==> src/rtl/mem_pkg.sv <==
// rtl/mem_pkg.sv - shared memory-port constants, request type and round-robin search
package mem_pkg;

    localparam int MEM_ADDR_W = 32;
    localparam int MEM_WORD_W = 64;

    typedef struct packed {
        logic                  we;
        logic [MEM_ADDR_W-1:0] addr;
        logic [MEM_WORD_W-1:0] wdata;
    } mem_req_t;

    // First set bit of valid at or after ptr, wrapping; n is a power of two.
    // Returns ptr when nothing is valid, callers qualify with |valid.
    function automatic int unsigned rr_next(input int unsigned ptr,
                                            input logic [31:0]   valid,
                                            input int unsigned   n);
        int unsigned idx;
        rr_next = ptr;
        for (int unsigned k = n; k > 0; k--) begin
            idx = (ptr + k - 1) & (n - 1);
            if (valid[idx[4:0]]) begin
                rr_next = idx;
            end
        end
    endfunction

endpackage

==> src/rtl/rr_arbiter.sv <==
// rtl/rr_arbiter.sv - round-robin grant with priority pointer; optional grant lock under ARB_LOCK_EN
module rr_arbiter
    import mem_pkg::*;
#(
    parameter int NUM_CORES = 4
`ifdef ARB_LOCK_EN
    ,
    parameter int LOCK_MAX  = 8
`endif
) (
    input  logic                         clk,
    input  logic                         reset,
    input  logic [NUM_CORES-1:0]         valid,
`ifdef ARB_LOCK_EN
    input  logic [NUM_CORES-1:0]         lock,
`endif
    output logic [NUM_CORES-1:0]         grant,
    output logic [$clog2(NUM_CORES)-1:0] grant_id,
    output logic                         grant_any
);

    localparam int PTR_W = $clog2(NUM_CORES);

    logic [PTR_W-1:0] ptr;
    logic [PTR_W-1:0] rr_id;

    // Round-robin candidate; nothing is granted while reset is held
    always_comb begin
        rr_id     = PTR_W'(rr_next(32'(ptr), 32'(valid), NUM_CORES));
        grant_any = (|valid) & ~reset;
    end

`ifdef ARB_LOCK_EN
    localparam int CNT_W = $clog2(LOCK_MAX + 1);

    logic             lock_hold;
    logic [PTR_W-1:0] lock_id;
    logic [CNT_W-1:0] lock_cnt;
    logic             forced;
    logic [CNT_W-1:0] run_next;

    // A held lock overrides round-robin while its owner keeps requesting
    always_comb begin
        forced   = lock_hold & valid[lock_id];
        grant_id = forced ? lock_id : rr_id;
        run_next = forced ? lock_cnt + CNT_W'(1) : CNT_W'(1);
    end

    // Track the lock owner and its run of consecutive locked grants; a full run releases it
    always_ff @(posedge clk or posedge reset) begin
        if (reset) begin
            lock_hold <= 1'b0;
            lock_id   <= '0;
            lock_cnt  <= '0;
        end else if (grant_any && lock[grant_id] && (int'(run_next) < LOCK_MAX)) begin
            lock_hold <= 1'b1;
            lock_id   <= grant_id;
            lock_cnt  <= run_next;
        end else begin
            lock_hold <= 1'b0;
            lock_cnt  <= '0;
        end
    end
`else
    // Pure round-robin selection
    always_comb begin
        grant_id = rr_id;
    end
`endif

    // One-hot grant vector
    always_comb begin
        grant = '0;
        if (grant_any) begin
            grant[grant_id] = 1'b1;
        end
    end

    // Priority moves just past the last winner; wraps naturally for power-of-two counts
    always_ff @(posedge clk or posedge reset) begin
        if (reset) begin
            ptr <= '0;
        end else if (grant_any) begin
            ptr <= grant_id + PTR_W'(1);
        end
    end

endmodule

==> src/rtl/ram_port_arbiter.sv <==
// rtl/ram_port_arbiter.sv - multiplexes core requests onto one RAM port, returns responses one cycle later; ARB_LOCK_EN adds req_lock
module ram_port_arbiter
    import mem_pkg::*;
#(
    parameter int NUM_CORES = 4,
    parameter int ADDR_W    = MEM_ADDR_W,
    parameter int WORD_W    = MEM_WORD_W,
    parameter int LOCK_MAX  = 8
) (
    input  logic                        clk,
    input  logic                        reset,
    input  logic [NUM_CORES-1:0]        req_valid,
    input  logic [NUM_CORES-1:0]        req_we,
    input  logic [NUM_CORES*ADDR_W-1:0] req_addr,
    input  logic [NUM_CORES*WORD_W-1:0] req_wdata,
`ifdef ARB_LOCK_EN
    input  logic [NUM_CORES-1:0]        req_lock,
`endif
    output logic [NUM_CORES-1:0]        req_ready,
    output logic [NUM_CORES-1:0]        resp_valid,
    output logic [WORD_W-1:0]           resp_rdata,
    output logic [ADDR_W-1:0]           ram_address,
    output logic [WORD_W-1:0]           ram_data,
    output logic                        ram_wren,
    input  logic [WORD_W-1:0]           ram_q
);

    localparam int ID_W = $clog2(NUM_CORES);

    if (NUM_CORES < 2 || (NUM_CORES & (NUM_CORES - 1)) != 0 || LOCK_MAX < 1) begin : g_bad_cfg
        $error("ram_port_arbiter: NUM_CORES must be a power of two >= 2 and LOCK_MAX >= 1");
    end

    logic [ID_W-1:0] grant_id;
    logic            grant_any;
    logic            pend_valid;
    logic [ID_W-1:0] pend_id;

    rr_arbiter #(
        .NUM_CORES (NUM_CORES)
`ifdef ARB_LOCK_EN
        ,
        .LOCK_MAX  (LOCK_MAX)
`endif
    ) u_arb (
        .clk       (clk),
        .reset     (reset),
        .valid     (req_valid),
`ifdef ARB_LOCK_EN
        .lock      (req_lock),
`endif
        .grant     (req_ready),
        .grant_id  (grant_id),
        .grant_any (grant_any)
    );

    // Steer the granted channel onto the RAM port; idle port is driven to zero
    always_comb begin
        ram_address = '0;
        ram_data    = '0;
        ram_wren    = 1'b0;
        if (grant_any) begin
            ram_address = req_addr[int'(grant_id)*ADDR_W +: ADDR_W];
            ram_data    = req_wdata[int'(grant_id)*WORD_W +: WORD_W];
            ram_wren    = req_we[grant_id];
        end
    end

    // Remember who was granted so the RAM's registered output can be routed back
    always_ff @(posedge clk or posedge reset) begin
        if (reset) begin
            pend_valid <= 1'b0;
            pend_id    <= '0;
        end else begin
            pend_valid <= grant_any;
            if (grant_any) begin
                pend_id <= grant_id;
            end
        end
    end

    // Response strobe to the pending owner; data is the RAM output passed straight through
    always_comb begin
        resp_valid = '0;
        if (pend_valid) begin
            resp_valid[pend_id] = 1'b1;
        end
        resp_rdata = ram_q;
    end

endmodule

==> config.mk <==
export PLATFORM = ihp-sg13g2
export DESIGN_NAME = ram_port_arbiter
export DESIGN_NICKNAME = d
export VERILOG_FILES = /design/src/rtl/mem_pkg.sv /design/src/rtl/rr_arbiter.sv /design/src/rtl/ram_port_arbiter.sv
export SDC_FILE = /design/constraint.sdc
export NUM_CORES = 1
export LEC_CHECK = 0
export BUFFER_PORTS_ARGS = -buffer_cell sg13g2_buf_2
export CAP_MARGIN = 20
export CORE_AREA = 18 18 198 201
export CTS_CLUSTER_SIZE = 8
export DETAILED_ROUTE_END_ITERATION = 7
export DIE_AREA = 0 0 216 219
export PLACE_DENSITY_LB_ADDON = 0.05
export SETUP_SLACK_MARGIN = 0.02
export SYNTH_ARGS = -nofsm -noshare
export SYNTH_HDL_FRONTEND = slang
export SYNTH_SLANG_ARGS = --single-unit
==> constraint.sdc <==
create_clock -name clk -period 2.1 [get_ports clk]
set_input_delay 0.21 -clock clk [delete_from_list [all_inputs] [get_ports clk]]
set_output_delay 0.21 -clock clk [all_outputs]
set_load 0.05 [all_outputs]
==> flow_summary.toml, run 1 <==
[status]
status = "finished, final reports clean"

[clock_tree]
insertion_delay_ns = 0.12
cts_root_buffer = "buf_8"
clk_pin_slew_worst_paths_ns = 0.02
tritoncts = "built"
postCtsSetupRepairBufs = 0
cts_made_buffers = 3
cts_sinks = 5
cts_buffer_depth = 2
cts_resized = 0
htreeDepth = 1
hold_buffers = 0

[logic_synthesis]
yosys.area.top_type = "mux4_1"
syn_avg_cell_area_um2 = 18.57
synth_mux_area_share_pct = 58.35
synthTopCellsByCount = "and2_1 (101), mux4_1 (97), buf_1 (76)"
yosys_warnings = 1
ys_types = 23
ys_seq_area_share_pct = 3.867
syn_area_mm2 = 0.006334
synth_top_area_share_pct = 58.35
synthSimpleGateAreaFrac_pct = 17.50
syn_nets = 799
synth-seq-cells = 5
synth_top_cells_by_area = "mux4_1 (58%), and2_1 (14%), buf_1 (8.7%)"
synth_xor_area_share_pct = 0.2292
synthFlopType = "dfrbpq_1"
synth-compound-area-share_pct = 1.661
synth_comb_area_leader = "multiplexers"
synth_most_common_cell = "and2_1"
syn_inst = 341

[timing]
timing.fmax_mhz = 516.9
fin_crit_ns = 1.935
setup_violations = 0
drv_slew = 0
drv_fanout = 0
final.setup.tns_ns = 0
skew_ns = 0.0001798
hold_violations = 0
timing.final.crit_share_pct = 92.13
hold_slack_ns = 0.3209
rsz0062_at_grt = "no"
relSlewSlack_pct = 88.62
worst_pin_slew_ns = 0.2854

[worst_setup_path]
endpoint_kind = "output port"
startpoint_type = "register"
required_ns = 1.89
cp.arrival_ns = 1.72
crit_type = "register to output port"
cp_max_fo = 8

[finish]
utilization_pct = 31.92
multi_input_comb_area_mm2 = 0.004924
nets = 1262
area_delta_synth_final_pct = 64.14
nFillCells = 2258
instances_no_fill = 803
layout-drive-gt1-share_pct = 65.50
antennaDiodeCount = 0
finalInstanceArea_mm2 = 0.01040
seq_area_um2 = 244.9

[routing]
vias = 4395
dr.first_iter.drc_count = 207
post_drt_wl_per_cell_um = 44.76
drc = 0
viasPerCell = 5.473
wl_um = 35940
route.metal4.wl_um = 259
wl_metal2_um = 17850
wl_metal3_um = 17830
drtPass1Iterations = 4
ant_nets = 0

[die]
die_h_um = 219
std_cell_rows = 48
tapCellCount = 0
coreArea_mm2 = 0.03257
start_util_pct = 19.45
die_w_um = 216
io_pins = 627
dieArea_mm2 = 0.04730

[grt]
antenna_found_initial = 0
grt_util_all_layers_pct = 9.398
grt.overflow.total = 0
grt_pass1_wl_um = 47700
first_global_vias = 5083
grt_max_degree = 9

[place]
dp_hpwl_um = 33250
routabilityCongestion = 0.6722
port_buffers = 498
placed_area_mm2 = 0.01032
dp.cells = 799

[power_and_ir_drop]
p_leak_uw = 1.452
ir_worst_vdd_mv = 7.058
p_per_area_mw_per_mm2 = 390.2

[hold_path]
min_path_type = "register to register"

[flow_run]
drv_cap = 0
==> final timing paths <==
check                                          from                       end  slack (ns)  depth (start not counted)
max                        u_arb.ptr[1]$_DFFE_PP0P_           ram_address[23]        0.17                          9
min                          pend_id[1]$_DFFE_PP0P_    pend_id[1]$_DFFE_PP0P_        0.32                          2
max reg2reg                u_arb.ptr[1]$_DFFE_PP0P_  u_arb.ptr[1]$_DFFE_PP0P_        0.65                          8
min reg2reg                  pend_id[1]$_DFFE_PP0P_    pend_id[1]$_DFFE_PP0P_        0.32                          2
max in group asynchronous                     reset  u_arb.ptr[1]$_DFFE_PP0P_        1.67                          2
min in group asynchronous                     reset      pend_valid$_DFF_PP0_        0.40                          2
==> per-layer routing <==
layer	track usage [%]	share of wire (%)	vias up
Metal1	-	-	2261
Metal2	21.13	50	2105
Metal3	16.85	50	29
Metal4	0.05632	0.72	0
Metal5	0	0	-
==> final cells by class <==
type	instances	area share [%]
timing repair buffer	559	49.34
inverter	4	0.2094
multi-input combinational	231	47.36
sequential	5	2.356
clock buffer	3	0.6806
clock inverter	1	0.05236
==> worst max-delay path, cell delays in order, from the launching register on <==
cell and delay [ns]:
dfrbpq_1 0.25, nand2_2 0.07, a21o_1 0.12, a221oi_1 0.22, buf_1 0.16, buf_8 0.11
buf_2 0.18, mux4_1 0.26, and2_1 0.09, buf_2 0.14
==> cells by family (layout without fill, tap and decap cells) <==
logic type             count (synthesis)  after routing
XOR/XNOR                               1              1
buffers and inverters                105            567
flip-flops                             5              5
AO/OA/AOI/OAI                         10             10
AND/OR/NAND/NOR                      123            123
multiplexers                          97             97
==> state kept, by name, summed over array words and instances, names as in the netlist <==
| signal | cells |
|---|---|
| pend_id | 2 |
| pend_valid | 1 |
| u_arb.ptr | 2 |
==> layout by cell type (no fill, tap or decap), drive strengths merged, types with 2 or more instances in the layout <==
| cell type | netlist | final |
|---|---|---|
| buf | 101 | 562 |
| and2 | 101 | 101 |
| mux4 | 97 | 97 |
| inv | 4 | 5 |
| dfrbpq | 5 | 5 |
| nand2 | 5 | 5 |
| nor2b | 4 | 4 |
| nand2b | 4 | 4 |
| a21oi | 4 | 4 |
| nor3 | 3 | 3 |
| nor2 | 3 | 3 |
| or2 | 2 | 2 |
| a21o | 2 | 2 |
| o21ai | 2 | 2 |
==> power by group <==
group          switching [uW]  internal [uW]  total (uW)
Sequential               21.6            164         186
Clock                    32.0            106         139
Combinational            1730           2000        3730
Total                    1780           2270        4060
==> metrics by stage <==
| stage | setup slack, ns | power (uW) |
|---|---|---|
| floorplan | 0.5981 | 3319 |
| global placement | 0.2006 | 3938 |
| detailed placement | 0.1870 | 3952 |
| CTS | 0.09537 | 4097 |
| global route | 0.04297 | 4250 |
| finish | 0.1653 | 4057 |
(Power assumes the default switching activity.)
==> inputs of run 2 (changes only) <==
GPL_TIMING_DRIVEN = 0   (was unset)
clock period = 2.3 ns   (was 2.1 ns; I/O delays follow)
==> run 2 against run 1 <==
- non-clock buffer count increased by 138
- sequential power is 12% lower
- hold slack improved by 0.0052 ns
- register-to-register slack hardly changed
- setup slack lost 0.028 ns
- highest routed layer unchanged
==> flow_summary.toml, run 2 (synthesized netlist as in run 1, its figures left out) <==
[die]
start_util_pct = 19.45
dieArea_mm2 = 0.04730
die_h_um = 219
io_pins = 627
die_w_um = 216
tapCellCount = 0
std_cell_rows = 48
coreArea_mm2 = 0.03257

[finish]
utilization_pct = 36.29
nets = 1400
instances_no_fill = 941
antennaDiodeCount = 0
final_common_cell = "buf_2"
layout-drive-gt1-share_pct = 64.08
area_delta_synth_final_pct = 86.62
reg.largest.list = "pend_id: 2 flops, u_arb.ptr: 2 flops, pend_valid: 1 flops"
mostFrequentLayoutCells = "buf_2 (576), and2_1 (101), buf_1 (98), mux4_1 (97), buf_4 (11)"

[routing]
drc = 0
post_drt_wl_per_cell_um = 42.40
vias = 5047
drtPass1Iterations = 4
viasPerCell = 5.363
dr.first_iter.drc_count = 242
wl_um = 39900
ant_nets = 0

[grt]
grt.overflow.total = 0
first_global_vias = 5685
grt_max_degree = 9
grt_util_all_layers_pct = 10.45
antenna_found_initial = 0
grt_pass1_wl_um = 53060

[power_and_ir_drop]
ir_worst_vdd_mv = 6.933
internal_power_uw = 2316
seqPwrFrac_pct = 3.9
power_frac_comb_pct = 92.9
p_per_area_mw_per_mm2 = 350.5
clkPwrFrac_pct = 3.1
p_leak_uw = 1.379
netSwitchingPower_uw = 1826
p_sw_share_pct = 44.06

[hold_path]
hold_start = "pend_id[1]$_DFFE_PP0P_"
whs_path_depth = 2
min_path_type = "register to register"
min_to = "pend_id[1]$_DFFE_PP0P_"

[worst_setup_path]
cpPeakStageDelay_ns = 0.25
path_buf_inv = 7
worstPathCellList = "buf_8, nand2_2, a21o_1, a221oi_1, buf_4, buf_16, buf_4, buf_16, buf_4, mux4_1, and2_1, buf_2"
ff2ff_path_depth = 11
critPathTopFamily = "buffers and inverters"
cp_max_fo = 8
cp_common_cell = "buf_4"
required_ns = 2.07
worstReg2RegStart = "u_arb.ptr[1]$_DFFE_PP0P_"
endpoint_kind = "output port"
startpoint_type = "register"
r2r_setup_slack_ns = 0.64
crit_type = "register to output port"
regToRegEndpoint = "pend_id[0]$_DFFE_PP0P_"
crit_slowest_cell = "mux4_1"
cp.arrival_ns = 1.93

[clock_tree]
hold_buffers = 0
htreeDepth = 1
clk_pin_slew_worst_paths_ns = 0.02
cts_root_buffer = "buf_8"
cts_sinks = 5
insertion_delay_ns = 0.12
postCtsSetupRepairBufs = 0
tritoncts = "built"
cts_buffer_depth = 2
cts_made_buffers = 3

[status]
status = "finished, final reports clean"

[timing]
hold_slack_ns = 0.3261
worst_pin_slew_ns = 0.4128
drv_slew = 0
timing.final.crit_share_pct = 94.01
skew_ns = 0.001455
setup_violations = 0
hold_violations = 0
fin_crit_ns = 2.162
drv_fanout = 0
setup_ws_ns = 0.1378
relSlewSlack_pct = 83.54
timing.fmax_mhz = 462.5
rsz0062_at_grt = "yes"

[place]
port_buffers = 562
dp_hpwl_um = 36970
preCtsSetupSlack_ns = -0.4463
routabilityCongestion = 0.6883
dp.cells = 937

[flow_run]
drv_cap = 0
==> run 2: cell types whose count changed in the layout (fill, tap and decap cells not counted), sizes merged <==
cell and change:
buf +138
==> run 2: final cells by class <==
cell class | count | area [um2]
plain buffers | 101 | 1143
clock buffers | 3 | 70.76
clock inverters | 1 | 5.443
fillers | 2218 | 20750
inverters | 4 | 21.77
multi-input cells | 231 | 4924
flip-flops and latches | 5 | 244.9
repair buffers | 596 | 5411
==> run 2: tightest hold or removal path: cells and delay by family (launching register included) <==
kind            cells  cell delay [ns]
compound gates      1             0.04
flops               1             0.20
simple gates        1             0.05
==> run 2: how the worst max path moves through the flow <==
stage,slack [ns],depth (start not counted),start,end
3_5_place_dp,-0.45,12,req_valid[0],ram_data[36]
5_1_grt,0.01,12,u_arb.ptr[1]$_DFFE_PP0P_,ram_data[36]
2_1_floorplan,0.78,9,u_arb.ptr[1]$_DFFE_PP0P_,ram_address[29]
3_3_place_gp,0.55,10,req_valid[0],ram_data[36]
4_1_cts,0.02,10,u_arb.ptr[1]$_DFFE_PP0P_,ram_address[0]
6_report,0.14,12,u_arb.ptr[1]$_DFFE_PP0P_,ram_data[21]
==> run 2: power by group through the flow <==
stage	logic, uW	registers, uW	clock network (uW)
after floorplan	2870	160	0
after detailed placement	3880	164	0
after CTS	3870	165	130
after global routing	4030	167	136
final	3850	164	129
after global placement	3720	163	0
==> run 2: metrics by stage <==
stage,power [uW],area (um2),TNS [ns]
after global placement,3879,11430,0
after global routing,4333,11820,0
after floorplan,3031,6334,0
final,4143,11820,0
after CTS,4164,11780,0
after detailed placement,4039,11680,-19.47
==> run 2: repair_timing <==
| action | CTS | global route |
|---|---|---|
| gates cloned | 0 | 0 |
| setup endpoints to repair | 60 | 55 |
| gates resized for setup | 11 | 9 |
| hold endpoints to repair | 0 | 0 |
| pin swaps | 0 | 0 |
==> run 2: routing by layer <==
metal   global-route usage (%)  wire length [um]
Metal2                   25.29             20790
Metal3                   17.24             18330
Metal4                  0.2253               775
Metal5                       0                 0
